### src/rtl/win_line_scanner_if.sv
// Scan request, board read port and result bus of win_line_scanner.
interface win_line_scanner_if #(
  parameter int unsigned ROW_W   = 3,
  parameter int unsigned COL_W   = 3,
  parameter int unsigned PIECE_W = 2
);
  logic               start;
  logic [ROW_W-1:0]   row;
  logic [COL_W-1:0]   col;
  logic               rd_en;
  logic [ROW_W-1:0]   rd_row;
  logic [COL_W-1:0]   rd_col;
  logic [PIECE_W-1:0] data_in;
  logic               busy;
  logic               done;
  logic [PIECE_W-1:0] winner;
  logic [1:0]         win_axis;
  logic               err;

  // Controller/board side: issues scans and serves board reads.
  modport master (
    output start, row, col, data_in,
    input  rd_en, rd_row, rd_col, busy, done, winner, win_axis, err
  );

  // Scanner side.
  modport slave (
    input  start, row, col, data_in,
    output rd_en, rd_row, rd_col, busy, done, winner, win_axis, err
  );
endinterface

### src/rtl/win_line_scanner.sv
// Walks outward from a freshly dropped piece along four axes, one board read
// per cycle, and reports the winning player/axis, no winner, or a bad origin.
module win_line_scanner #(
  parameter int unsigned ROWS    = 6,
  parameter int unsigned COLS    = 7,
  parameter int unsigned ROW_W   = 3,
  parameter int unsigned COL_W   = 3,
  parameter int unsigned WIN_LEN = 4,
  parameter int unsigned PIECE_W = 2
) (
  input logic              clk,
  input logic              rst,
  win_line_scanner_if.slave bus
);
  localparam int unsigned CNT_W  = $clog2(WIN_LEN + 1);
  localparam int unsigned STEP_W = ROW_W + COL_W + 1;

  localparam logic [1:0] S_IDLE   = 2'd0;
  localparam logic [1:0] S_ORIGIN = 2'd1;
  localparam logic [1:0] S_SCAN   = 2'd2;
  localparam logic [1:0] S_DONE   = 2'd3;

  logic [1:0]         state_q,  state_n;
  logic [ROW_W-1:0]   org_r_q,  org_r_n;
  logic [COL_W-1:0]   org_c_q,  org_c_n;
  logic [PIECE_W-1:0] ref_q,    ref_n;
  logic [CNT_W-1:0]   count_q,  count_n;
  logic [CNT_W-1:0]   dist_q,   dist_n;
  logic [1:0]         axis_q,   axis_n;
  logic               neg_q,    neg_n;
  logic               rd_en_q,  rd_en_n;
  logic [ROW_W-1:0]   rd_row_q, rd_row_n;
  logic [COL_W-1:0]   rd_col_q, rd_col_n;
  logic               busy_q,   busy_n;
  logic               done_q,   done_n;
  logic [PIECE_W-1:0] winner_q, winner_n;
  logic [1:0]         waxis_q,  waxis_n;
  logic               err_q,    err_n;

  logic [STEP_W-1:0]  cont_s, ray_s, org_s;
  logic [CNT_W-1:0]   cnt_inc;
  logic [1:0]         nxt_ax;
  logic               nxt_neg;
  logic               hit;
  logic               ray_end;

  // One step from (r,c) along axis ax, negated when neg; coordinates are one
  // bit wider so a step below zero or past the edge lands out of range.
  function automatic logic [STEP_W-1:0] step(input logic [ROW_W-1:0] r,
                                             input logic [COL_W-1:0] c,
                                             input logic [1:0]       ax,
                                             input logic             neg);
    logic [ROW_W:0] nr;
    logic [COL_W:0] nc;
    logic           inb;
    nr = {1'b0, r};
    nc = {1'b0, c};
    if (ax != 2'd0)
      nr = neg ? nr - (ROW_W+1)'(1) : nr + (ROW_W+1)'(1);
    if (ax == 2'd0 || ax == 2'd2)
      nc = neg ? nc - (COL_W+1)'(1) : nc + (COL_W+1)'(1);
    else if (ax == 2'd3)
      nc = neg ? nc + (COL_W+1)'(1) : nc - (COL_W+1)'(1);
    inb = (nr < (ROW_W+1)'(ROWS)) && (nc < (COL_W+1)'(COLS));
    return {inb, nr[ROW_W-1:0], nc[COL_W-1:0]};
  endfunction

  // Next-state and next-output logic.
  always_comb begin
    state_n  = state_q;
    org_r_n  = org_r_q;
    org_c_n  = org_c_q;
    ref_n    = ref_q;
    count_n  = count_q;
    dist_n   = dist_q;
    axis_n   = axis_q;
    neg_n    = neg_q;
    rd_en_n  = 1'b0;
    rd_row_n = rd_row_q;
    rd_col_n = rd_col_q;
    winner_n = winner_q;
    waxis_n  = waxis_q;
    err_n    = err_q;
    ray_end  = 1'b0;

    cnt_inc = count_q + CNT_W'(1);
    hit     = rd_en_q && (bus.data_in == ref_q);
    nxt_ax  = neg_q ? axis_q + 2'd1 : axis_q;
    nxt_neg = ~neg_q;
    cont_s  = step(rd_row_q, rd_col_q, axis_q, neg_q);
    ray_s   = step(org_r_q, org_c_q, nxt_ax, nxt_neg);
    org_s   = step(org_r_q, org_c_q, 2'd0, 1'b0);

    unique case (state_q)
      S_IDLE: begin
        if (bus.start) begin
          org_r_n  = bus.row;
          org_c_n  = bus.col;
          winner_n = '0;
          waxis_n  = 2'd0;
          if (({1'b0, bus.row} >= (ROW_W+1)'(ROWS)) ||
              ({1'b0, bus.col} >= (COL_W+1)'(COLS))) begin
            err_n   = 1'b1;
            state_n = S_DONE;
          end else begin
            err_n    = 1'b0;
            rd_en_n  = 1'b1;
            rd_row_n = bus.row;
            rd_col_n = bus.col;
            state_n  = S_ORIGIN;
          end
        end
      end
      S_ORIGIN: begin
        ref_n = bus.data_in;
        if (bus.data_in == '0) begin
          state_n = S_DONE;
        end else begin
          count_n = CNT_W'(1);
          axis_n  = 2'd0;
          neg_n   = 1'b0;
          dist_n  = CNT_W'(1);
          rd_en_n = org_s[STEP_W-1];
          if (org_s[STEP_W-1]) begin
            rd_row_n = org_s[ROW_W+COL_W-1:COL_W];
            rd_col_n = org_s[COL_W-1:0];
          end
          state_n = S_SCAN;
        end
      end
      S_SCAN: begin
        ray_end = 1'b1;
        if (hit) begin
          count_n = cnt_inc;
          if (cnt_inc == CNT_W'(WIN_LEN)) begin
            winner_n = ref_q;
            waxis_n  = axis_q;
            state_n  = S_DONE;
            ray_end  = 1'b0;
          end else if (cont_s[STEP_W-1] && (dist_q < CNT_W'(WIN_LEN - 1))) begin
            rd_en_n  = 1'b1;
            rd_row_n = cont_s[ROW_W+COL_W-1:COL_W];
            rd_col_n = cont_s[COL_W-1:0];
            dist_n   = dist_q + CNT_W'(1);
            ray_end  = 1'b0;
          end
        end
        if (ray_end) begin
          if (neg_q && axis_q == 2'd3) begin
            state_n = S_DONE;
          end else begin
            // Negative ray keeps the count; a new axis restarts it at the origin.
            if (neg_q) count_n = CNT_W'(1);
            axis_n  = nxt_ax;
            neg_n   = nxt_neg;
            dist_n  = CNT_W'(1);
            rd_en_n = ray_s[STEP_W-1];
            if (ray_s[STEP_W-1]) begin
              rd_row_n = ray_s[ROW_W+COL_W-1:COL_W];
              rd_col_n = ray_s[COL_W-1:0];
            end
          end
        end
      end
      S_DONE: begin
        state_n = S_IDLE;
      end
      default: begin
        state_n = S_IDLE;
      end
    endcase

    busy_n = (state_n == S_ORIGIN) || (state_n == S_SCAN);
    done_n = (state_n == S_DONE);
  end

  // State and output registers.
  always_ff @(posedge clk) begin
    if (rst) begin
      state_q  <= S_IDLE;
      org_r_q  <= '0;
      org_c_q  <= '0;
      ref_q    <= '0;
      count_q  <= '0;
      dist_q   <= '0;
      axis_q   <= '0;
      neg_q    <= 1'b0;
      rd_en_q  <= 1'b0;
      rd_row_q <= '0;
      rd_col_q <= '0;
      busy_q   <= 1'b0;
      done_q   <= 1'b0;
      winner_q <= '0;
      waxis_q  <= '0;
      err_q    <= 1'b0;
    end else begin
      state_q  <= state_n;
      org_r_q  <= org_r_n;
      org_c_q  <= org_c_n;
      ref_q    <= ref_n;
      count_q  <= count_n;
      dist_q   <= dist_n;
      axis_q   <= axis_n;
      neg_q    <= neg_n;
      rd_en_q  <= rd_en_n;
      rd_row_q <= rd_row_n;
      rd_col_q <= rd_col_n;
      busy_q   <= busy_n;
      done_q   <= done_n;
      winner_q <= winner_n;
      waxis_q  <= waxis_n;
      err_q    <= err_n;
    end
  end

  assign bus.rd_en    = rd_en_q;
  assign bus.rd_row   = rd_row_q;
  assign bus.rd_col   = rd_col_q;
  assign bus.busy     = busy_q;
  assign bus.done     = done_q;
  assign bus.winner   = winner_q;
  assign bus.win_axis = waxis_q;
  assign bus.err      = err_q;
endmodule

### src/flat_wrapper.sv
// flat-port wrapper written by rule: the top's interface ports become plain ports
module win_line_scanner_flat 
#(
  parameter int unsigned ROWS    = 6,
  parameter int unsigned COLS    = 7,
  parameter int unsigned ROW_W   = 3,
  parameter int unsigned COL_W   = 3,
  parameter int unsigned WIN_LEN = 4,
  parameter int unsigned PIECE_W = 2
)
  (clk, rst, bus_start, bus_row, bus_col, bus_data_in, bus_rd_en, bus_rd_row, bus_rd_col, bus_busy, bus_done, bus_winner, bus_win_axis, bus_err);
  win_line_scanner_if #(.ROW_W(ROW_W), .COL_W(COL_W), .PIECE_W(PIECE_W)) bus_i ();
  input logic clk;
  input logic rst;
  input wire logic [$bits(bus_i.start)-1:0] bus_start;
  input wire logic [$bits(bus_i.row)-1:0] bus_row;
  input wire logic [$bits(bus_i.col)-1:0] bus_col;
  input wire logic [$bits(bus_i.data_in)-1:0] bus_data_in;
  output wire logic [$bits(bus_i.rd_en)-1:0] bus_rd_en;
  output wire logic [$bits(bus_i.rd_row)-1:0] bus_rd_row;
  output wire logic [$bits(bus_i.rd_col)-1:0] bus_rd_col;
  output wire logic [$bits(bus_i.busy)-1:0] bus_busy;
  output wire logic [$bits(bus_i.done)-1:0] bus_done;
  output wire logic [$bits(bus_i.winner)-1:0] bus_winner;
  output wire logic [$bits(bus_i.win_axis)-1:0] bus_win_axis;
  output wire logic [$bits(bus_i.err)-1:0] bus_err;
  assign bus_i.start = bus_start;
  assign bus_i.row = bus_row;
  assign bus_i.col = bus_col;
  assign bus_i.data_in = bus_data_in;
  assign bus_rd_en = bus_i.rd_en;
  assign bus_rd_row = bus_i.rd_row;
  assign bus_rd_col = bus_i.rd_col;
  assign bus_busy = bus_i.busy;
  assign bus_done = bus_i.done;
  assign bus_winner = bus_i.winner;
  assign bus_win_axis = bus_i.win_axis;
  assign bus_err = bus_i.err;
  win_line_scanner #(.ROWS(ROWS), .COLS(COLS), .ROW_W(ROW_W), .COL_W(COL_W), .WIN_LEN(WIN_LEN), .PIECE_W(PIECE_W)) u_core (.clk(clk), .rst(rst), .bus(bus_i));
endmodule
### config.mk
export PLATFORM = asap7
export DESIGN_NAME = win_line_scanner_flat
export DESIGN_NICKNAME = d
export VERILOG_FILES = /design/src/rtl/win_line_scanner_if.sv /design/src/rtl/win_line_scanner.sv /design/src/flat_wrapper.sv
export SDC_FILE = /design/constraint.sdc
export NUM_CORES = 1
export LEC_CHECK = 0
export ABC_AREA = 1
export BUFFER_PORTS_ARGS = -buffer_cell BUFx2_ASAP7_75t_R
export CAP_MARGIN = 5
export CELL_PAD_IN_SITES_DETAIL_PLACEMENT = 0
export CELL_PAD_IN_SITES_GLOBAL_PLACEMENT = 1
export CORE_ASPECT_RATIO = 1.4
export CORE_MARGIN = 1.5
export CORE_UTILIZATION = 30
export CORNER = WC
export DETAILED_ROUTE_END_ITERATION = 7
export PLACE_DENSITY = 0.59
export SLEW_MARGIN = 10
export SYNTH_ARGS = -nofsm -noshare
export SYNTH_HDL_FRONTEND = slang
export SYNTH_SLANG_ARGS = --single-unit
### constraint.sdc
# times in ps, capacitances in fF
create_clock -name clk -period 600 [get_ports clk]
set_input_delay 60 -clock clk [delete_from_list [all_inputs] [get_ports clk]]
set_output_delay 60 -clock clk [all_outputs]
set_load 1 [all_outputs]
==> results of run 1 <==
-- power by group through the flow --
stage / sequential (mW) / combinational [mW] / clock [mW]
3_5_place_dp: 0.0680 / 0.0812 / 0
3_3_place_gp: 0.0680 / 0.0811 / 0
4_1_cts: 0.0661 / 0.0815 / 0.0422
2_1_floorplan: 0.0654 / 0.0731 / 0
5_1_grt: 0.0664 / 0.0852 / 0.0439
6_report: 0.0660 / 0.0804 / 0.0417
-- critical path, stage by stage (launching register included) --
cell	delay, ps
DFFHQNx2	105
BUFx6f	53
INVx8	24
OAI21x1	31
AND2x2	47
NAND2x1	23
AOI21x1	26
NAND2x2	26
NAND2x1	17
OAI21x1	32
BUFx2	44
NOR3x2	37
AOI21x1	30
OAI21x1	23
AOI21x1	19
-- cells by family after synthesis --
group,count (synthesis)
flip-flops,33
AND/OR/NAND/NOR,135
buffers and inverters,81
AO/OA/AOI/OAI,107
XOR/XNOR,16
adder cells (fa/ha/maj),1
-- per-layer routing --
| metal | global-route usage | routed length [um] |
|---|---|---|
| M6 | 0 | 0 |
| M4 | 0.009635 | 31 |
| M3 | 0.1087 | 485 |
| M5 | 0.01282 | 16 |
| M7 | 0 | 0 |
| M2 | 0.1057 | 377 |
-- per-stage QoR --
step | cells | setup slack [ps] | utilization
2_1_floorplan | 373 | 47.03 | -
5_1_grt | 494 | 5.897 | 0.3410
6_report | 494 | 35.25 | 0.3410
3_3_place_gp | 486 | 41.01 | 0.3339
4_1_cts | 494 | 32.35 | 0.3410
3_5_place_dp | 486 | 32.06 | 0.3339
-- cell usage after synthesis (2+ instances only) --
master	instances	area (um^2)
OAI21x1	22	2.566
OR4x1	6	0.6124
BUFx3	3	0.2624
INVx1	51	2.231
BUFx2	20	1.458
XOR2x2	14	2.245
AOI221x1	7	1.429
NAND2x1	47	4.112
OA211x2	11	1.283
OA21x2	14	1.429
OR3x1	2	0.1750
AOI21x1	31	3.616
BUFx6f	2	0.2916
NAND3x1	7	1.123
AND2x2	20	1.750
DFFHQNx1	33	9.623
AND3x1	7	0.6124
NOR3x1	3	0.4811
AO21x1	19	1.662
NOR2x1	34	2.974
NAND2x2	4	0.5832
NOR2x2	2	0.2916
-- registers in the layout, summed over array words and instances, names as in the netlist --
name and flops:
u_core.org_r_q 3, u_core.dist_q 3, u_core.bus.done 1, u_core.axis_q 2, u_core.bus.busy 1, u_core.bus.rd_en 1
u_core.bus.win_axis 2, u_core.bus.rd_row 3, u_core.bus.rd_col 3, u_core.state_q 2, u_core.bus.err 1, u_core.count_q 3
u_core.neg_q 1, u_core.ref_q 2, u_core.org_c_q 3, u_core.bus.winner 2
-- layout make-up --
| cell class | instances | area (um^2) |
|---|---|---|
| fill | 732 | 91.64 |
| multi-input combinational | 259 | 28.42 |
| sequential | 33 | 9.637 |
| tap | 102 | 2.974 |
| timing repair buffer | 38 | 2.887 |
| inverter | 54 | 2.508 |
| clock buffer | 8 | 0.9914 |
-- worst paths after layout --
path | cells past startpoint | from | endpoint | slack (ps)
hold / removal | 3 | bus_row[0] | u_core.bus.rd_row[0] | 28
hold reg to reg | 1 | u_core.dist_q[1] | u_core.dist_q[1] | 79
setup / recovery | 14 | u_core.neg_q | u_core.bus.rd_col[2] | 35
setup reg to reg | 14 | u_core.neg_q | u_core.bus.rd_col[2] | 35
==> results.txt, run 1 <==
The run finished with clean final reports. Setup repair after global routing left no endpoint under its margin. Detailed routing inserted a total of a little under 3,000 vias.

The slew at the pin closest to its max-slew limit is 198.2 ps. The pin count of the biggest net entering global routing came out at 19. The async set-reset flop share out of synthesis is 0. The netlist area before placement came out at approximately 43 um^2. The post-layout instance area is about 47 um^2.

The internal power contribution is 0.1172 mW. The share of layout cells above drive strength 1 is 0.2959. The die extent in y came out at 17.16 um. The hold-fix buffer count after cts is 0.

The maximum vdd ir drop came out at slightly above 900 uV. The smallest clock period supported by the final layout is computed as between 500 and 600 ps. The final-report max-slew violation count is 0. Clock skew on the completed layout was measured at about 4.5 ps.

The H-tree depth is 2. The via count normalized by instance count came out at roughly 6.0. The final hold violation count came out at 0. The simple-gate share of the synthesized area is 0.3080.

After synthesis, the netlist uses 36 different library cells. The final wirelength came out at around 900 um. The final-report setup violation count is 0. The clock-pin slew of the registers on the worst-case setup and hold paths is between 30 and 40 ps. From synthesis to final layout, the design area changed by 10.42%. The synthesized-area fraction occupied by xor and xnor cells is 0.06044.

TritonCTS built the clock tree. The final net count is 403. Measured against its own limit, the worst slew margin works out to 0.3807. Detailed placement finished with a half-perimeter wire length of around 760 um. The data required time of the worst path came out at approximately 660 ps. The global router's overall resource usage is 0.04942. The area of placed instances is about 46 um^2. The initial utilization of the core area, before any placement, comes to 0.3088.

The reported net switching power came out at around 0.070 mW. In the synthesized netlist the dominant register cell turns out to be DFFHQNx1. The count of state elements after synthesis is 33. The static leakage came out at between 500 and 600 nW. The total negative setup slack came out at 0 ps. The max-cap violation count came out at 0.

In the layout the commonest cells are 51 x INVx1, 47 x NAND2x1, 37 x BUFx2, 34 x NOR2x1, 32 x DFFHQNx1. The compound-cell area share of the yosys netlist came out at 0.2886. The number of sinks handled by clock tree synthesis is 33. The first-pass GRT wire length is roughly 1400 um. The area enclosed by the die boundary came out at 224.9 um^2. When the netlist entered floorplanning its net count stood at ~390.

After synthesis, the largest family of logic cells by area is simple AND/OR/NAND/NOR gates. The total overflow left after global routing is 0. In the finished design, the share of the clock period the worst path needs comes to 0.9412.

In this run, post-CTS repair resized a total of 0 instances. In this run the clock root is driven by a BUFx4. The type of element capturing the critical path is a register. Buffers inserted during clock tree synthesis total 5. Hold timing on the final database bottoms out at a slack of 28.34 ps. The clock insertion delay at the later pin of the skew report came out at just under 80 ps. The clock passes through at most 2 buffers. The floorplan die width came out at between 10 and 15 um. The overall power of the completed layout is roughly 0.19 mW.

The area share of fa/ha/maj cells after synthesis is 0.004754. The routed wire length per instance came out at ~1.8 um. The number of nets with antenna violations after detailed routing came out at 0.

The post-CTS setup repair buffer count came out at 0. The portion of the post-synthesis area used by sequential elements came out at 0.2241. The number of global-route vias before repair came to about 2,900. Of the total power, the clock network draws 0.222. The achievable clock frequency is 1.771 GHz.

The number of iterations in the first detailed-routing pass is 3. The biggest fanout along the worst timing path is 18. Leaving out fill and tap cells, the most frequent cell in the layout is INVx1.

The number of antenna diodes is 0. The element type at the critical path start is a register. The worst setup path category is reg2reg.

The data arrival time of the critical path came out at about 630 ps. The number of instances in the synthesized netlist is around 370. The share of total power dissipated in combinational logic is 0.427. In this run the tool buffered the top-level ports with 24 buffer cells. The mean instance size in the synthesized netlist came out at around 0.12 um^2. The initial detailed-routing violation count came out at 43. The remaining routing DRC violations is 0. The tightest min-delay check is of the in2reg type. The power density normalized to cell area is between 3000 and 4000 nW/um^2. The number of placement rows is between 50 and 60. The fraction of power spent switching nets came out at 0.3738.

For this design the top-level I/O count stands at 25. The core area came out at 139.0 um^2. At the end of routability-driven placement, the weighted congestion stood at roughly 0.53. The part of the power in registers came out at 0.351. For this run, the number of Yosys warnings is 1.
(Power assumes the default switching activity.)
==> run 2, diff against run 1 <==
--- a/config.mk
+++ b/config.mk
@@ -16,6 +16,7 @@
 export CORNER = WC
 export DETAILED_ROUTE_END_ITERATION = 7
 export PLACE_DENSITY = 0.59
+export RECOVER_POWER = 50
 export SLEW_MARGIN = 10
 export SYNTH_ARGS = -nofsm -noshare
 export SYNTH_HDL_FRONTEND = slang
==> results.txt, run 2 (synthesis results as in run 1) <==
The starting utilization of the core area is 0.3088 (unchanged). The worst slew slack as a fraction of its limit came out at 0.3807 (unchanged). The M4 track utilization from global routing came out at 0.009635 (unchanged). The number of placement rows is 51 (unchanged).

The data required time of the worst path is 661 ps (about the same). The final hold violation count was 0 (unchanged). The last weighted congestion value of the routability-driven placer came out at 0.5288 (unchanged).

The routed wire length per instance came to 1.842 um (unchanged). The remaining routing DRC violations came out at 0 (unchanged). The number of iterations in the first detailed-routing pass was 3 (unchanged). The type of element capturing the critical path is a register. The flow ran to the end, and the final reports show no timing, DRC or antenna violations. The first-pass GRT wire length came out at 1446 um (unchanged). The achievable clock frequency was 1.771 GHz (about the same). The pin count of the biggest net entering global routing is 19 (unchanged).

The clock share of power is 0.222 (about the same). The global route total overflow is 0 (unchanged). The share of layout cells above drive strength 1 is 0.2934 (-0.002551).

The placed wire-length estimate after detailed placement is 764.8 um (unchanged). The core area came out at 139.0 um^2 (unchanged). The number of global-route vias before repair is 2,867 (unchanged).

The number of cells upsized or downsized after cts came out at 0 (unchanged). The number of buffers added by the clock tree synthesis step came to 5 (unchanged). The internal power contribution is 0.1172 mW (about the same).

The die extent in y came to 17.16 um (unchanged). The fraction of the cycle the final worst path needs came out at 0.9412 (about the same). The top cell types in the final layout, fill and taps aside, are 52 x INVx1, 47 x NAND2x1, 37 x BUFx2, 34 x NOR2x1, 32 x DFFHQNx1. The max-cap violation count came out at 0 (unchanged).

The biggest fanout along the worst timing path came out at 18 (unchanged). The slew at the pin closest to its max-slew limit was 198.2 ps (unchanged). The tightest min-delay check is of the in2reg type. The post-CTS setup repair buffer count came out at 0 (unchanged). The hold-fix buffer count after cts is 0 (unchanged). The largest buffer count on any clock path was 2 (unchanged).

The data arrival time of the critical path was 626 ps (about the same). The floorplan die width came out at 13.11 um (unchanged). The post-route minimum period came out at 564.7 ps (-0.003300 ps). The M3 global-route usage came to 0.1087 (unchanged). The number of vias after detailed routing is 2,947 (unchanged). The worst setup path is launched from a register. The final net count is 403 (unchanged). The relative area change from synthesis to final layout was 10.39% (about the same). The maximum vdd ir drop was 922.0 uV (about the same).

Setup repair after global routing left no endpoint under its margin. The fraction of power spent switching nets was 0.3737 (about the same). The M2 usage in global routing is 0.1057 (unchanged).

The clock tree from TritonCTS is built. The total negative setup slack came out at 0 ps (unchanged). The worst slack at placement came out at 32.06 ps (unchanged).

The static leakage came out at 543.7 nW (-0.11%). The clock insertion delay at the later pin of the skew report came out at 80 ps (about the same). The power density normalized to cell area came to 3966 nW/um^2 (about the same). The reported net switching power was 0.07024 mW (about the same). The number of antenna diodes was 0 (unchanged). The combinational cell fraction of total power was 0.428 (about the same). The via count normalized by instance count is 5.966 (unchanged). The library cell used most frequently in the layout, excluding fill and tap cells, is INVx1. The worst setup skew after layout came out at 4.528 ps (unchanged).

The worst hold slack after final layout is 28.34 ps (unchanged). The final-report setup violation count is 0 (unchanged). The final wirelength is 910 um (unchanged). The H-tree depth is 2 (unchanged).

The number of sinks handled by clock tree synthesis is 33 (unchanged). In this run the clock root is driven by a BUFx4. The end-of-flow core utilization came to 0.3409 (about the same).

The top-level I/O count is 25 (unchanged). The number of buffers added on ports came to 24 (unchanged). The clock-pin slew of the registers on the worst-case setup and hold paths came out at 32 ps (about the same). The area enclosed by the die boundary is 224.9 um^2 (unchanged). The part of the power in registers is 0.351 (about the same). The busiest layer in global routing is M3. The number of nets with antenna violations after detailed routing came out at 0 (unchanged). The initial detailed-routing violation count was 43 (unchanged).

By startpoint and endpoint, the worst setup path is classified as reg2reg. The global router's overall resource usage is 0.04942 (unchanged). The final-report max-slew violation count is 0 (unchanged).

The post-layout worst setup margin was 35.26 ps (+0.003300 ps).
-- run 2: worst paths after layout --
check                           slack (ps)             start                    to  cells after the start
worst max register to register          35      u_core.neg_q  u_core.bus.rd_col[2]                     14
worst max-delay path                    35      u_core.neg_q  u_core.bus.rd_col[2]                     14
worst min-delay path                    28        bus_row[0]  u_core.bus.rd_row[0]                      3
worst min register to register          79  u_core.dist_q[1]      u_core.dist_q[1]                      1
-- run 2: worst max-delay path: stages, from the launching register on --
cell	delay, ps
DFFHQNx2	105
BUFx6f	53
INVx8	24
OAI21x1	31
AND2x2	47
NAND2x1	23
AOI21x1	26
NAND2x2	26
NAND2x1	17
OAI21x1	32
BUFx2	44
NOR3x2	37
AOI21x1	30
OAI21x1	23
AOI21x1	19
-- run 2: through the flow --
| step | instance area [um^2] | power, mW | cells |
|---|---|---|---|
| 2_1_floorplan | 42.94 | 0.1385 | 373 |
| 3_3_place_gp | 46.42 | 0.1491 | 486 |
| 6_report | 47.40 | 0.1880 | 494 |
| 4_1_cts | 47.41 | 0.1897 | 494 |
| 5_1_grt | 47.40 | 0.1955 | 494 |
| 3_5_place_dp | 46.42 | 0.1492 | 486 |
-- run 2: power by group through the flow --
| stage | clock [mW] | sequential (mW) | combinational, mW |
|---|---|---|---|
| CTS | 0.0422 | 0.0661 | 0.0815 |
| finish | 0.0417 | 0.0659 | 0.0804 |
| global placement | 0 | 0.0680 | 0.0811 |
| detailed placement | 0 | 0.0680 | 0.0812 |
| floorplan | 0 | 0.0654 | 0.0731 |
| global route | 0.0439 | 0.0664 | 0.0852 |
-- run 2: final cells by class --
class | instances | area, um^2
clock buffers | 8 | 0.9914
fillers | 732 | 91.65
inverters | 54 | 2.493
multi-input cells | 259 | 28.42
flip-flops and latches | 33 | 9.637
well taps | 102 | 2.974
repair buffers | 38 | 2.887
-- run 2: per-layer routing --
layer,vias up,wire length (um)
M6,0,0
M4,14,31
M3,70,485
M1,1240,-
M2,1623,377
M7,-,0
M5,0,16
==> run 3, diff against run 2 <==
--- a/config.mk
+++ b/config.mk
@@ -6,7 +6,6 @@
 export NUM_CORES = 1
 export LEC_CHECK = 0
 export ABC_AREA = 1
-export BUFFER_PORTS_ARGS = -buffer_cell BUFx2_ASAP7_75t_R
 export CAP_MARGIN = 5
 export CELL_PAD_IN_SITES_DETAIL_PLACEMENT = 0
 export CELL_PAD_IN_SITES_GLOBAL_PLACEMENT = 1
@@ -15,7 +14,8 @@
 export CORE_UTILIZATION = 30
 export CORNER = WC
 export DETAILED_ROUTE_END_ITERATION = 7
-export PLACE_DENSITY = 0.59
+export DONT_BUFFER_PORTS = 1
+export PLACE_DENSITY = 0.57
 export RECOVER_POWER = 50
 export SLEW_MARGIN = 10
 export SYNTH_ARGS = -nofsm -noshare
==> results.txt, run 3 (synthesis results as in run 1) <==
The flow ran to the end, and the final reports show no timing, DRC or antenna violations. The biggest fanout along the worst timing path is 8 (-10). The achievable clock frequency was 1.811 GHz (+2.2%). The number of global-route vias before repair came out at 2,844 (-0.80%).

The share of layout cells above drive strength 1 is 0.2640 (-0.02937). The number of buffers added by the clock tree synthesis step came out at 5 (unchanged). The post-route minimum period is 552.3 ps (-12.41 ps). The total negative setup slack came out at 0 ps (unchanged). The global router's overall resource usage came out at 0.04918 (-0.0002464). The delay of the slowest cell on the worst path is 131 ps (+25 ps). The data arrival time of the critical path came out at 611 ps (-15 ps). The number of vias after detailed routing was 2,850 (-3.3%). The final standard cell count with taps included and fillers excluded came out at 477 (-3.4%). The number of iterations in the first detailed-routing pass is 2 (-1). The worst slew slack as a fraction of its limit came out at 0.3922 (+0.01155).

The initial detailed-routing violation count is 46 (+7.0%). The number of buffers and inverters on the critical path was 1 (-2). The fraction of the cycle the final worst path needs was 0.9205 (-0.02069). The power density normalized to cell area was 3873 nW/um^2 (-2.3%). Setup repair after global routing left no endpoint under its margin. The number of placed instances, taps included is 461 (-5.1%).

The clock-pin slew of the registers on the worst-case setup and hold paths is 33 ps (about the same). The type of element capturing the critical path is a register. The relative area change from synthesis to final layout is 7.437%. The final net count came to 387 (-4.0%). The largest buffer count on any clock path is 2 (unchanged). The top-level I/O count is 25 (unchanged). The number of buffers added on ports came out at 0 (-100%).

The global route total overflow came out at 0 (unchanged). The data required time of the worst path came out at 658 ps (-3 ps). The via count normalized by instance count came to 5.975 (+0.16%).

The number of sinks handled by clock tree synthesis is 33 (unchanged). The placed wire-length estimate after detailed placement is 747.6 um (-2.2%). The maximum vdd ir drop is 890.0 uV (-3.5%).

The max-cap violation count came out at 0 (unchanged). The kind of cell with the highest combined delay on the critical path is simple AND/OR/NAND/NOR gates. The number of nets with antenna violations after detailed routing came to 0 (unchanged). The pin count of the biggest net entering global routing came to 19 (unchanged).

The final hold violation count came out at 0 (unchanged). The core area came out at 139.0 um^2 (unchanged). The starting utilization of the core area is 0.3088 (unchanged). The most common library cell in the layout ignoring fill and taps is INVx1.

The remaining routing DRC violations came to 0 (unchanged). The die extent in y is 17.16 um (unchanged). The root cell of the clock tree is BUFx4. The last weighted congestion value of the routability-driven placer came out at 0.5367 (+1.5%). The clock insertion delay at the later pin of the skew report came out at 79 ps (about the same). The slew at the pin closest to its max-slew limit is 194.5 ps (-3.694 ps). The worst setup skew after layout is 4.995 ps (+0.4675 ps). The static leakage came out at 518.7 nW (-4.6%).

The H-tree depth came out at 2 (unchanged). The final-report max-slew violation count is 0 (unchanged). The number of antenna diodes is 0 (unchanged). The signal on the critical path passes through INVx1, NAND2x1, OAI21x1, NOR2x2, NOR2x1, AOI21x1, NAND2x1, NAND2x1, NOR3x2, AOI21x1, OAI21x1, AOI21x1.

The area enclosed by the die boundary came out at 224.9 um^2 (unchanged). The first-pass GRT wire length came out at 1444 um (-0.14%). The final wirelength is 886 um (-2.6%).

The final-layout fill cell count came out at 722 (-1.4%). The worst hold-check path type is in2reg. In the layout the commonest cells are 52 x INVx1, 46 x NAND2x1, 34 x NOR2x1, 32 x DFFHQNx1, 31 x AOI21x1. STA classifies the critical path startpoint as a register. The worst hold slack after final layout came out at 14.92 ps (-13.43 ps). The worst setup path is of the reg2reg kind. The number of placement rows came to 51 (unchanged). The final-report setup violation count was 0 (unchanged).

The post-layout worst setup margin is 47.67 ps (+12.41 ps). The worst slack at placement is 23.05 ps (-9.012 ps). The clock tree from TritonCTS is built. On the critical path, the stage with the largest delay is an instance of DFFHQNx1. The routed wire length per instance came out at 1.857 um (+0.83%).

The floorplan die width is 13.11 um (unchanged). The setup slack of the worst register-to-register path is 48 ps (+12 ps).
## run 3: cell count changes in the layout (fill, tap and decap cells not counted)
cell,before,now
BUFx6f,1,2
INVx3,1,2
BUFx3,0,1
BUFx2,37,19
NAND2x1,47,46
BUFx10,2,1
NAND2x2,4,5
BUFx5,1,0
## run 3: timing repair
action / CTS / global route
hold buffers: 7 / 0
hold endpoints to repair: 13 / 0
setup buffers: 0 / 2
gates resized for setup: 0 / 1
endpoints found under the setup margin: 0 / 4
## run 3: where the power goes
part           internal (mW)  switching, mW
Clock                 0.0178         0.0178
Sequential            0.0594        0.00646
Combinational         0.0319         0.0448
Total                  0.109         0.0691
## run 3: routing by layer
layer	track usage	wire [um]	vias up	share of wire
M7	0	0	-	0
M6	0	0	0	0
M5	0.01545	25	0	0.028
M4	0.01153	34	15	0.038
M3	0.1087	473	60	0.53
M2	0.1004	353	1568	0.40
M1	-	-	1207	-
## run 3: worst register-to-register path, stage delays in order, from the launching register on
cell and delay [ps]:
DFFHQNx1 131, INVx1 57, NAND2x1 34, OAI21x1 43
NOR2x2 33, NOR2x1 24, AOI21x1 27, NAND2x1 26
NAND2x1 35, NOR3x2 48, AOI21x1 32, OAI21x1 24
AOI21x1 19
## run 3: area by class of cell
type / count / area, um^2 / area share
multi-input combinational: 259 / 28.47 / 0.6173
sequential: 33 / 9.637 / 0.2089
tap: 102 / 2.974 / 0.06448
inverter: 54 / 2.493 / 0.05405
timing repair buffer: 22 / 1.764 / 0.03824
clock buffer: 6 / 0.7144 / 0.01549
clock inverter: 1 / 0.07290 / 0.001580
## run 3: stage by stage
stage,utilization,total power [mW],cell area (um^2)
final,0.3318,0.1787,46.13
after global routing,0.3318,0.1866,46.13
after CTS,0.3299,0.1799,45.87
after detailed placement,0.3205,0.1442,44.57
after global placement,0.3205,0.1444,44.57
after floorplan,-,0.1385,42.94
## run 3: path summary, 6_finish.rpt
path                            depth (start not counted)                   end        startpoint
worst max-delay path                                   12  u_core.bus.rd_col[1]  u_core.axis_q[1]
worst min-delay path                                    2       u_core.ref_q[0]    bus_data_in[0]
worst max register to register                         12  u_core.bus.rd_col[1]  u_core.axis_q[1]
worst min register to register                          1      u_core.dist_q[1]  u_core.dist_q[1]
